### src/rtl/segment_scanner_pkg.sv
// Shared definitions for the 4-digit seven-segment scanner: display states,
// blanking patterns and the one-hot operation codes.
package segment_scanner_pkg;

    typedef enum logic [1:0] {
        ST_BLANK    = 2'd0,
        ST_SHOW_OP  = 2'd1,
        ST_SHOW_RES = 2'd2
    } state_e;

    localparam logic [6:0] SEG_BLANK = 7'h7F;
    localparam logic [3:0] AN_OFF    = 4'hF;

    localparam logic [2:0] OP_ADD = 3'b001;
    localparam logic [2:0] OP_SUB = 3'b010;
    localparam logic [2:0] OP_MUL = 3'b100;

    function automatic logic is_valid_op(input logic [2:0] op);
        return (op == OP_ADD) || (op == OP_SUB) || (op == OP_MUL);
    endfunction

endpackage

### src/rtl/segment_scanner_refresh_tick.sv
// Free-running refresh divider: pulses tick for one cycle every CLK_DIV cycles.
module refresh_tick #(
    parameter int CLK_DIV = 50000
) (
    input  logic clk,
    input  logic reset_n,
    output logic tick
);

    localparam int CW = (CLK_DIV > 1) ? $clog2(CLK_DIV) : 1;

    logic [CW-1:0] cnt_q;
    logic [CW-1:0] cnt_d;

    assign tick = (cnt_q == CW'(CLK_DIV - 1));

    always_comb begin
        cnt_d = tick ? '0 : cnt_q + CW'(1);
    end

    // NOTE: sequential state uses non-blocking (<=) so every flop samples pre-edge values.
    always_ff @(posedge clk or negedge reset_n) begin
        if (!reset_n) begin
            cnt_q <= '0;
        end else begin
            cnt_q <= cnt_d;
        end
    end

endmodule

### src/rtl/segment_scanner.sv
// Multiplexed 4-digit display driver: shows operation letters for a hold time
// after a new valid operation, then the numeric result; blanks on invalid codes.
module segment_scanner
    import segment_scanner_pkg::*;
#(
    parameter int CLK_DIV     = 50000,
    parameter int HOLD_FRAMES = 250
) (
    input  logic       clk,
    input  logic       reset_n,
    input  logic [2:0] operation,
    input  logic [6:0] opletter0,
    input  logic [6:0] opletter1,
    input  logic [6:0] opletter2,
    input  logic [6:0] opletter3,
    input  logic [6:0] result0,
    input  logic [6:0] result1,
    input  logic [6:0] result2,
    input  logic [6:0] result3,
    output logic [6:0] seg,
    output logic [3:0] an,
    output logic       dp,
    output logic       show_op
);

    localparam int HW = $clog2(HOLD_FRAMES + 1);

    logic          tick;
    logic          frame_end;
    logic [1:0]    idx_q, idx_d;
    logic [2:0]    op_q, op_prev_q;
    logic          op_valid, op_change;
    state_e        state_q, state_d;
    logic [HW-1:0] hold_q, hold_d;
    logic [6:0]    seg_q, seg_d;
    logic [3:0]    an_q, an_d;
    logic          show_op_q;
    logic [6:0]    op_pat, res_pat;

    refresh_tick #(.CLK_DIV(CLK_DIV)) u_refresh_tick (
        .clk    (clk),
        .reset_n(reset_n),
        .tick   (tick)
    );

    assign idx_d     = tick ? idx_q + 2'd1 : idx_q;
    assign frame_end = tick && (idx_q == 2'd3);
    assign op_valid  = is_valid_op(op_q);
    assign op_change = (op_q != op_prev_q);

    // An invalid code overrides everything; a change of code beats hold expiry.
    always_comb begin
        // NOTE: defaults first so no path through this block can infer a latch.
        state_d = state_q;
        hold_d  = hold_q;
        if (!op_valid) begin
            state_d = ST_BLANK;
            hold_d  = '0;
        end else begin
            case (state_q)
                ST_BLANK: begin
                    state_d = ST_SHOW_OP;
                    hold_d  = HW'(HOLD_FRAMES);
                end
                ST_SHOW_OP: begin
                    if (op_change) begin
                        hold_d = HW'(HOLD_FRAMES);
                    end else if (frame_end) begin
                        if (hold_q <= HW'(1)) begin
                            state_d = ST_SHOW_RES;
                            hold_d  = '0;
                        end else begin
                            hold_d = hold_q - HW'(1);
                        end
                    end
                end
                ST_SHOW_RES: begin
                    if (op_change) begin
                        state_d = ST_SHOW_OP;
                        hold_d  = HW'(HOLD_FRAMES);
                    end
                end
                default: state_d = ST_BLANK;
            endcase
        end
    end

    always_comb begin
        op_pat  = opletter0;
        res_pat = result0;
        case (idx_d)
            2'd1: begin op_pat = opletter1; res_pat = result1; end
            2'd2: begin op_pat = opletter2; res_pat = result2; end
            2'd3: begin op_pat = opletter3; res_pat = result3; end
            default: ;
        endcase
    end

    // Blanking is immediate; digit patterns only move on a refresh tick.
    always_comb begin
        seg_d = seg_q;
        an_d  = an_q;
        if (state_d == ST_BLANK) begin
            seg_d = SEG_BLANK;
            an_d  = AN_OFF;
        end else if (tick) begin
            an_d  = ~(4'b0001 << idx_d);
            seg_d = (state_d == ST_SHOW_OP) ? op_pat : res_pat;
        end
    end

    always_ff @(posedge clk or negedge reset_n) begin
        if (!reset_n) begin
            idx_q     <= 2'd0;
            op_q      <= 3'b000;
            op_prev_q <= 3'b000;
            state_q   <= ST_BLANK;
            hold_q    <= '0;
            seg_q     <= SEG_BLANK;
            an_q      <= AN_OFF;
            show_op_q <= 1'b0;
        end else begin
            idx_q     <= idx_d;
            op_q      <= operation;
            op_prev_q <= op_q;
            state_q   <= state_d;
            hold_q    <= hold_d;
            seg_q     <= seg_d;
            an_q      <= an_d;
            show_op_q <= (state_d == ST_SHOW_OP);
        end
    end

    assign seg     = seg_q;
    assign an      = an_q;
    assign dp      = 1'b1;
    assign show_op = show_op_q;

endmodule

### config.mk
export PLATFORM = asap7
export DESIGN_NAME = segment_scanner
export DESIGN_NICKNAME = d
export VERILOG_FILES = /design/src/rtl/segment_scanner_pkg.sv /design/src/rtl/segment_scanner_refresh_tick.sv /design/src/rtl/segment_scanner.sv
export SDC_FILE = /design/constraint.sdc
export NUM_CORES = 1
export LEC_CHECK = 0
export ABC_CLOCK_PERIOD_IN_PS = 368
export BUFFER_PORTS_ARGS = -buffer_cell BUFx2_ASAP7_75t_R
export CORE_ASPECT_RATIO = 0.8
export CORE_MARGIN = 0.75
export CORE_UTILIZATION = 40
export CORNER = BC
export CTS_BUF_LIST = BUFx2_ASAP7_75t_R BUFx4_ASAP7_75t_R BUFx8_ASAP7_75t_R
export DETAILED_ROUTE_END_ITERATION = 16
export PLACE_DENSITY = 0.67
export SKIP_CTS_REPAIR_TIMING = 1
export SLEW_MARGIN = 10
export SYNTH_ARGS = -nofsm -noshare
export SYNTH_HDL_FRONTEND = slang
export SYNTH_SLANG_ARGS = --single-unit
### constraint.sdc
# times in ps, capacitances in fF
create_clock -name clk -period 368 [get_ports clk]
set_clock_uncertainty 15 [all_clocks]
set_input_delay 18.4 -clock clk [delete_from_list [all_inputs] [get_ports clk]]
set_output_delay 18.4 -clock clk [all_outputs]
set_load 2 [all_outputs]
# Yosys cells after proc, flatten, opt, wreduce, memory -nomap -nowiden
# Cells that the tools add are included.
# Widths: inputs -> output; s select.
[classes]
addsub = 3
magnitude_cmp = 1
n_eq_ne = 15
shift = 1
n_mux = 21
bitwise_logic = 1
reduce_logical = 7
[op_table]
columns = ["cell", "n"]
rows = [
  ["$pmux 7 s3", 2],
  ["$mux 8", 5],
  ["$pmux 8 s3", 1],
  ["$mux 7", 3],
  ["$add 16x1->16 const B", 1],
  ["$eq 16x16->1 const B", 1],
  ["$mux 16", 1],
  ["$mux 2", 6],
  ["$eq 2x2->1 const B", 4],
  ["$le 8x1->1 const B", 1],
  ["$mux 4", 2],
  ["$sub 8x1->8 const B", 1],
  ["$eq 2x1->1 const B", 3],
  ["$pmux 2 s3", 1],
  ["$logic_not 2->1", 2],
  ["$ne 4x1->1 const B", 1],
  ["$ne 4x4->1 const B", 1],
  ["$not 4->4", 1],
  ["$shl 1x2->4 const A", 1],
  ["$eq 3x1->1 const B", 1],
  ["$eq 3x2->1 const B", 1],
  ["$eq 3x3->1 const B", 1],
  ["$ne 3x3->1", 1],
  ["$ne 3x3->1 const B", 1],
  ["5 further kinds", 6],
]
[totals]
reg_bits = 46
input_bits = 61
out_inout_bits = 13
wordCells = 58

# Depth between registers and ports, before layout
# Gate-level depths: netlist of run 1.
[depth]
ltp_word = 10
mapped_depth = 9
mapped_depth_nobuf = 8

# By module
# From an unflattened synthesis of run 1, not the netlist that was laid out.
[unflattened]
hier_cells = 290
area_unflattened_um2 = 41.363
[by_module_without_submodules]
columns = ["module", "instances", "cells_per_inst", "area_each_um2", "seq_area_each_um2"]
rows = [
  ["segment_scanner", 1, 223, 30.312, 10.993],
  ["refresh_tick", 1, 67, 11.052, 6.065],
]

# Least setup slack after synthesis of run 1
# No wires, ideal clock.
[synth_timing]
path_type = "register to register"
from = "register u_refresh_tick.cnt_q[0]"
to = "register u_refresh_tick.cnt_q[15]"
setup_time_ps = 14.6
arrival_time_ps = 252.2
required_ps = 338.4
slack_ps = 86.2
stages_incl_launch_ff = 9
path_buffers = 1
synth_period_minus_slack_ps = 281.8
path_cell_list = "DFFASRHQNx1 OR4x1 BUFx3 OR5x1 OR4x1 OR2x2 OR4x1 XNOR2x1 AND2x4"
[synth_between]
elab_chain_len = 2
elab_cells_between_ends = 3
classes_between = "1 x add/sub; 1 x eq/ne; 1 x mux"
[synth_lines]
columns = ["element", "line", "rtl"]
rows = [
  ["start, declared", "segment_scanner_refresh_tick.sv:12", "logic [CW-1:0] cnt_q;"],
  ["start signal, assigned", "segment_scanner_refresh_tick.sv:26", "cnt_q <= cnt_d;"],
  ["$add 16x1->16 / $eq 16x16->1 (equally long branches)", "segment_scanner_refresh_tick.sv:18, segment_scanner_refresh_tick.sv:15", ""],
  ["$mux 16 (*)", "segment_scanner_refresh_tick.sv:18", "cnt_d = tick ? '0 : cnt_q + CW'(1);"],
  ["via u_refresh_tick.cnt_d[15]", "segment_scanner_refresh_tick.sv:13", "logic [CW-1:0] cnt_d;"],
]
# Mark *: on every way through the listed nets, which the timed path passes. The rest lies on a longest branch.
# A chain may end at the register's enable or synchronous reset.

# Final worst setup path of run 1
[layout_timing]
from = "register u_refresh_tick.cnt_q[1]"
to = "register seg_q[3] (netlist: seg[3])"
[layout_between]
elab_chain_len = 10
elab_cells_between_ends = 18
classes_between = "5 x eq/ne; 10 x mux; 3 x reduce/logical"
[layout_lines]
columns = ["element", "line", "rtl"]
rows = [
  ["$eq 16x16->1 (*)", "segment_scanner_refresh_tick.sv:15", "assign tick = (cnt_q == CW'(CLK_DIV - 1));"],
  ["$logic_and 1x1->1", "segment_scanner.sv:47", "assign frame_end = tick && (idx_q == 2'd3);"],
  ["$mux 2", "segment_scanner.sv:68", "end else if (frame_end) begin"],
  ["$mux 2", "segment_scanner.sv:66", "if (op_change) begin"],
  ["$pmux 2 s3", "segment_scanner.sv:60", "case (state_q)"],
  ["$mux 2", "segment_scanner.sv:56", "if (!op_valid) begin"],
  ["$eq 2x1->1", "segment_scanner.sv:108", "seg_d = (state_d == ST_SHOW_OP) ? op_pat : res_pat;"],
  ["$mux 7", "segment_scanner.sv:108", ""],
  ["$mux 7", "segment_scanner.sv:106", "end else if (tick) begin"],
  ["$mux 7", "segment_scanner.sv:103", "if (state_d == ST_BLANK) begin"],
  ["end signal, assigned", "segment_scanner.sv:128", "seg_q <= seg_d;"],
  ["end, declared", "segment_scanner.sv:35", "logic [6:0] seg_q, seg_d;"],
]
# Every way passes the cells marked *; elsewhere a longest branch is shown, timed or not. The select of a mux whose other input is x is not followed.

==> results of run 1 <==
[per-layer routing]
layer  GRT usage  vias to the layer above  wire [um]
M1             -                     1430          -
M2         0.200                     2049        361
M3         0.163                      322        491
M4        0.0269                       75        126
M5        0.0358                        0         68
M6             0                        0          0
M7             0                        -          0
[flip-flops by register name, summed over array words and instances, names as in the netlist]
name and count:
op_prev_q 3, an 4, idx_q 2, hold_q 8, seg 7, state_q 2
op_q 3, u_refresh_tick.cnt_q 16
[worst paths after layout]
check                                         from           end  slack, ps  cells after the start
max in group asynchronous                  reset_n         an[1]        268                      2
setup / recovery           u_refresh_tick.cnt_q[1]        seg[3]         60                      8
setup reg to reg           u_refresh_tick.cnt_q[1]        seg[3]         60                      8
min in group clk                      opletter2[0]        seg[0]          1                      4
hold / removal                             reset_n     hold_q[1]         -1                      2
hold reg to reg                            op_q[1]  op_prev_q[1]         24                      1
[placed cells by master, fill, tap and decap left out, types with 5 or more instances in the layout]
cell	count
OR3x1	10
AO32x1	15
BUFx4	5
AND4x1	5
AO21x1	45
OR4x1	8
BUFx2	91
NOR2x1	7
NAND2x1	14
XNOR2x2	8
AND3x1	15
OA21x2	13
AND2x2	29
TIEHIx1	46
INVx1	34
XOR2x2	6
DFFASRHQNx1	45
AO221x1	16
[through the flow]
stage / setup slack (ps) / utilization / total power [mW] / cell area [um2] / instances
after global routing: 53.7 / 0.510 / 0.346 / 55.7 / 530
after detailed placement: 72.2 / 0.491 / 0.229 / 53.6 / 504
after global placement: 76.2 / 0.491 / 0.228 / 53.6 / 504
after floorplan: 86.2 / - / 0.203 / 47.2 / 376
after CTS: 68.7 / 0.498 / 0.330 / 54.3 / 512
final: 60.4 / 0.510 / 0.334 / 55.7 / 530
[critical path: stages, from the launching register on]
cell and delay [ps]:
DFFASRHQNx1 57, OR4x1 50, INVx1 12, AND5x1 63, AO32x1 31, AO221x1 21
OA22x2 17, BUFx2 13, AO21x1 13
[power by group]
group | switching (mW) | leakage, nW | internal, mW
Clock | 0.0646 | 0.554 | 0.0397
Combinational | 0.0404 | 23.5 | 0.0424
Sequential | 0.00709 | 5.13 | 0.140
Total | 0.112 | 29.2 | 0.222
[synth_stat cells, drive strengths merged]
library cell	number
OR2	4
OAI22	4
NOR3	2
AO221	16
OR3	10
BUF	16
DFFASRHQN	45
TIEHI	1
AND3	16
AND4	5
OA21	13
OR5	4
XNOR2	9
NAND2	15
OA31	1
AO21	45
OA211	2
NOR2	8
OR4	8
AND2	30
OA22	3
AOI21	2
OA33	1
AO222	1
NAND3	1
OAI21	4
XOR2	6
INV	34
AO22	4
AO31	2
AND5	4
AO32	15
[cells by family (layout without fill, tap and decap cells)]
group | after synthesis | after routing
flip-flops | 45 | 45
other | 1 | 46
buffers and inverters | 50 | 136
AO/OA/AOI/OAI | 113 | 113
XOR/XNOR | 15 | 15
AND/OR/NAND/NOR | 107 | 107
[layout make-up]
type	count	area share
clock inverter	2	0.00314
clock buffer	6	0.0105
tie	46	0.0362
inverter	34	0.0267
tap	68	0.0356
timing repair buffer	94	0.124
multi-input combinational	235	0.457
sequential	45	0.307
==> flow_metrics.py, run 1 <==
metrics = {
    "critical_path": {
        "worstSetupEndpointType": "register",
        "required_ps": 388,
        "critPathKind": "reg2reg",
        "arrival_ps": 328,
        "critPathLaunchType": "register",
        "crit_path_max_fanout": 21,
    },
    "global_route": {
        "grt_max_degree": 46,
        "gr-total-overflow": 0,
        "grt_pass1_vias": 3545,
        "grt_pass1_wl_mm": 1.64,
        "grt_usage": 0.0867,
    },
    "finish": {
        "nFillCells": 577,
        "fin_nets": 522,
        "num_antenna_cells": 0,
        "syn_to_final_growth_pct": 23.1,
        "drive_gt1_frac": 0.381,
        "regArea_um2": 17.1,
        "multi_input_area_um2": 25.4,
    },
    "placement": {
        "place.gp.congestion": 0.600,
        "portBuffers": 72,
        "post-dp-hpwl_um": 800,
    },
    "routing": {
        "drt_pre_antenna_iters": 4,
        "route.detailed.drc": 0,
        "num_vias": 3876,
        "drt_wl_total_mm": 1.05,
        "viasPerCell": 7.31,
        "wire_per_inst_um": 1.98,
        "drtAntennaViolNets": 0,
        "first_iter_violations": 114,
    },
    "clocking": {
        "clkTransAtPathRegs_ps": 25,
        "cts_buffers": 5,
        "cts_tree": "done",
        "clock_path_buffers": 2,
        "clock_latency_ps": 45,
        "cts_htree_levels": 2,
        "clockRootBuffer": "BUFx4",
        "clock-sinks": 45,
    },
    "sta": {
        "timing.final.crit_share": 0.836,
        "timing_hold_violations_final": 4,
        "rsz0062_at_grt": "no",
        "worst_pin_slew_ps": 163,
        "fin_crit_ps": 308,
        "setup_viol": 0,
        "worst_hold_slack_ps": -1.48,
        "relSlewSlack": 0.491,
        "max_freq_mhz": 3250,
        "tns_ps": 0,
        "maxSlewViolCount": 0,
    },
    "flow_run": {
        "max-cap-violations": 0,
    },
    "power_and_ir_drop": {
        "power_density_nw_per_um2": 6000,
        "leakage_nw": 29.2,
        "irDropWorstVdd_mv": 2.08,
    },
    "yosys": {
        "synthAdderAreaFrac": 0,
        "synth_seq_area_share": 0.377,
        "yosys-top-cells-area": "DFFASRHQNx1 (38%), AO21x1 (8.7%), AND2x2 (5.6%), AO221x1 (5.2%), AO32x1 (3.9%)",
        "avgSynthCellArea_um2": 0.137,
        "synthSimpleGateAreaFrac": 0.225,
        "synth_comb_area_leader": "compound AO/OA/AOI/OAI gates",
        "synth_compound_gate_area_share": 0.284,
        "netlist_instances": 331,
        "synthDistinctLibCells": 38,
        "synth.largest_area_cell": "DFFASRHQNx1",
        "synth_xor_area_frac": 0.0535,
        "yosysTopAreaCellShare": 0.377,
        "yosys_warnings": 1,
        "syn-cell-area_um2": 45.2,
        "yosys_register_bits": 45,
    },
    "floorplanning": {
        "dieArea_um2": 147,
        "start_util": 0.415,
        "placementRows": 34,
        "core-area_um2": 109,
        "die_w_um": 13.4,
        "io_pins": 74,
        "die_h_um": 11.0,
    },
    "hold_path": {
        "hold_class": "in2async",
    },
    "status": {
        "status": "finished, violations left",
        "violations": "hold timing",
    },
}
Note: power is estimated with default switching activity, not from simulation.
==> run 2: changes to the inputs <==
Settings changed: ABC_CLOCK_PERIOD_IN_PS 368 to 270, PLACE_DENSITY 0.67 to 0.69.
Clock period 368 ps to 270 ps, I/O delays scaled along.
==> run 2 against run 1 <==
- the flow now finishes without violations
- sequential cell count unchanged
- core utilization grew 2.9 points
- critical path depth decreased by 1
- clock power increased by 44%
- worst hold slack improved by 2.3 ps
- cell area up 5.7%
- fmax rose by 18%
- combinational power grew 45%
- routed wire length decreased by 0.19%
- largest cell class unchanged
- largest power group unchanged
==> flow_metrics.py, run 2 (synthesis gave the netlist of run 1 again) <==
metrics = {
    "critical_path": {
        "crit_path_max_fanout": 6,
        "critPathLaunchType": "register",
        "required_ps": 285,
        "worstSetupEndpointType": "register",
        "arrival_ps": 276,
        "critPathKind": "reg2reg",
    },
    "placement": {
        "place_area_um2": 56.0,
        "place.gp.congestion": 0.565,
        "post-dp-hpwl_um": 832,
        "post-place-ws_ps": 1.45,
        "portBuffers": 72,
    },
    "sta": {
        "max_freq_mhz": 3830,
        "setup_viol": 0,
        "fin_crit_ps": 261,
        "layout_setup_ws_ps": 8.63,
        "worst_hold_slack_ps": 0.872,
        "timing_hold_violations_final": 0,
        "worst_pin_slew_ps": 157,
        "relSlewSlack": 0.508,
        "timing.final.crit_share": 0.968,
        "maxSlewViolCount": 0,
        "rsz0062_at_grt": "no",
    },
    "power_and_ir_drop": {
        "leakage_nw": 33.7,
        "irDropWorstVdd_mv": 2.60,
        "power_density_nw_per_um2": 7970,
    },
    "routing": {
        "first_iter_violations": 118,
        "route.detailed.drc": 0,
        "drt_pre_antenna_iters": 4,
        "num_vias": 3959,
        "viasPerCell": 7.03,
        "drtAntennaViolNets": 0,
        "wire_per_inst_um": 1.86,
        "drt_wl_total_mm": 1.05,
    },
    "clocking": {
        "cts_buffers": 5,
        "clock-sinks": 45,
        "cts_htree_levels": 2,
        "cts_tree": "done",
        "clockRootBuffer": "BUFx4",
        "clkTransAtPathRegs_ps": 20,
        "clock_path_buffers": 2,
        "clock_latency_ps": 43,
    },
    "hold_path": {
        "hold_class": "in2reg",
    },
    "global_route": {
        "grt_pass1_vias": 3763,
        "grt_pass1_wl_mm": 1.65,
        "grt_max_degree": 46,
        "gr-total-overflow": 0,
        "grt_usage": 0.0856,
    },
    "floorplanning": {
        "io_pins": 74,
        "die_h_um": 11.0,
        "placementRows": 34,
        "core-area_um2": 109,
        "die_w_um": 13.4,
        "dieArea_um2": 147,
        "start_util": 0.415,
    },
    "finish": {
        "drive_gt1_frac": 0.426,
        "top_register": "u_refresh_tick.cnt_q",
        "mostFrequentLayoutCells": "BUFx2 (99), TIEHIx1 (46), DFFASRHQNx1 (45)",
        "stdcell_area_um2": 58.8,
        "num_antenna_cells": 0,
        "syn_to_final_growth_pct": 30.1,
        "largest_register_ffs": 16,
        "layout_commonest_cell": "BUFx2",
        "fin_nets": 555,
    },
    "flow_run": {
        "max-cap-violations": 0,
    },
    "status": {
        "status": "completed",
    },
}
==> run 2: cell types whose count changed in the layout (fill, tap and decap cells not counted), sizes merged <==
cell  before  now
BUF      100  134
INV       36   35
==> run 2: cell type report <==
type | instances | area (um2)
timing repair buffer | 127 | 9.97
clock inverter | 1 | 0.0729
clock buffer | 7 | 0.758
inverter | 34 | 1.49
tie | 46 | 2.01
multi-input combinational | 235 | 25.5
tap | 68 | 1.98
fill | 573 | 50.2
sequential | 45 | 17.1
==> run 2: metal layers <==
metal / track usage / routed length [um] / vias up / share of wire
M1: - / - / 1496 / -
M2: 0.194 / 383 / 2153 / 0.37
M3: 0.171 / 503 / 239 / 0.48
M4: 0.0207 / 91 / 71 / 0.087
M5: 0.0327 / 66 / 0 / 0.063
M6: 0 / 0 / 0 / 0
M7: 0 / 0 / - / 0
==> run 2: final timing paths <==
path,startpoint,to,slack [ps],cells after the start
worst max-delay path,u_refresh_tick.cnt_q[2],u_refresh_tick.cnt_q[15],9,7
worst min-delay path,result2[5],seg[5],0.9,4
worst max register to register,u_refresh_tick.cnt_q[2],u_refresh_tick.cnt_q[15],9,7
worst min register to register,hold_q[7],hold_q[7],24,1
max in group asynchronous,reset_n,an[2],177,3
min in group asynchronous,reset_n,state_q[0],2,3
==> run 2: worst max-delay path, cell delays in order (launching register included) <==
cell and delay [ps]:
DFFASRHQNx1 47, OR4x2 42, OR5x1 33, OR4x1 30, OR2x2 22, OR4x1 30
XNOR2x1 12, AND2x4 15
==> run 2: stage by stage <==
step	total power, mW	utilization	std cells	TNS (ps)
floorplan	0.277	-	376	-2.60
global placement	0.314	0.513	528	0
detailed placement	0.315	0.513	528	0
CTS	0.463	0.521	536	-2.93
global route	0.485	0.539	563	0
finish	0.469	0.539	563	0
==> run 2: power breakdown <==
part | switching (mW) | internal (mW) | total, mW
sequential | 0.00803 | 0.190 | 0.198
clock | 0.0823 | 0.0678 | 0.150
combinational | 0.0577 | 0.0625 | 0.120
total | 0.148 | 0.321 | 0.469
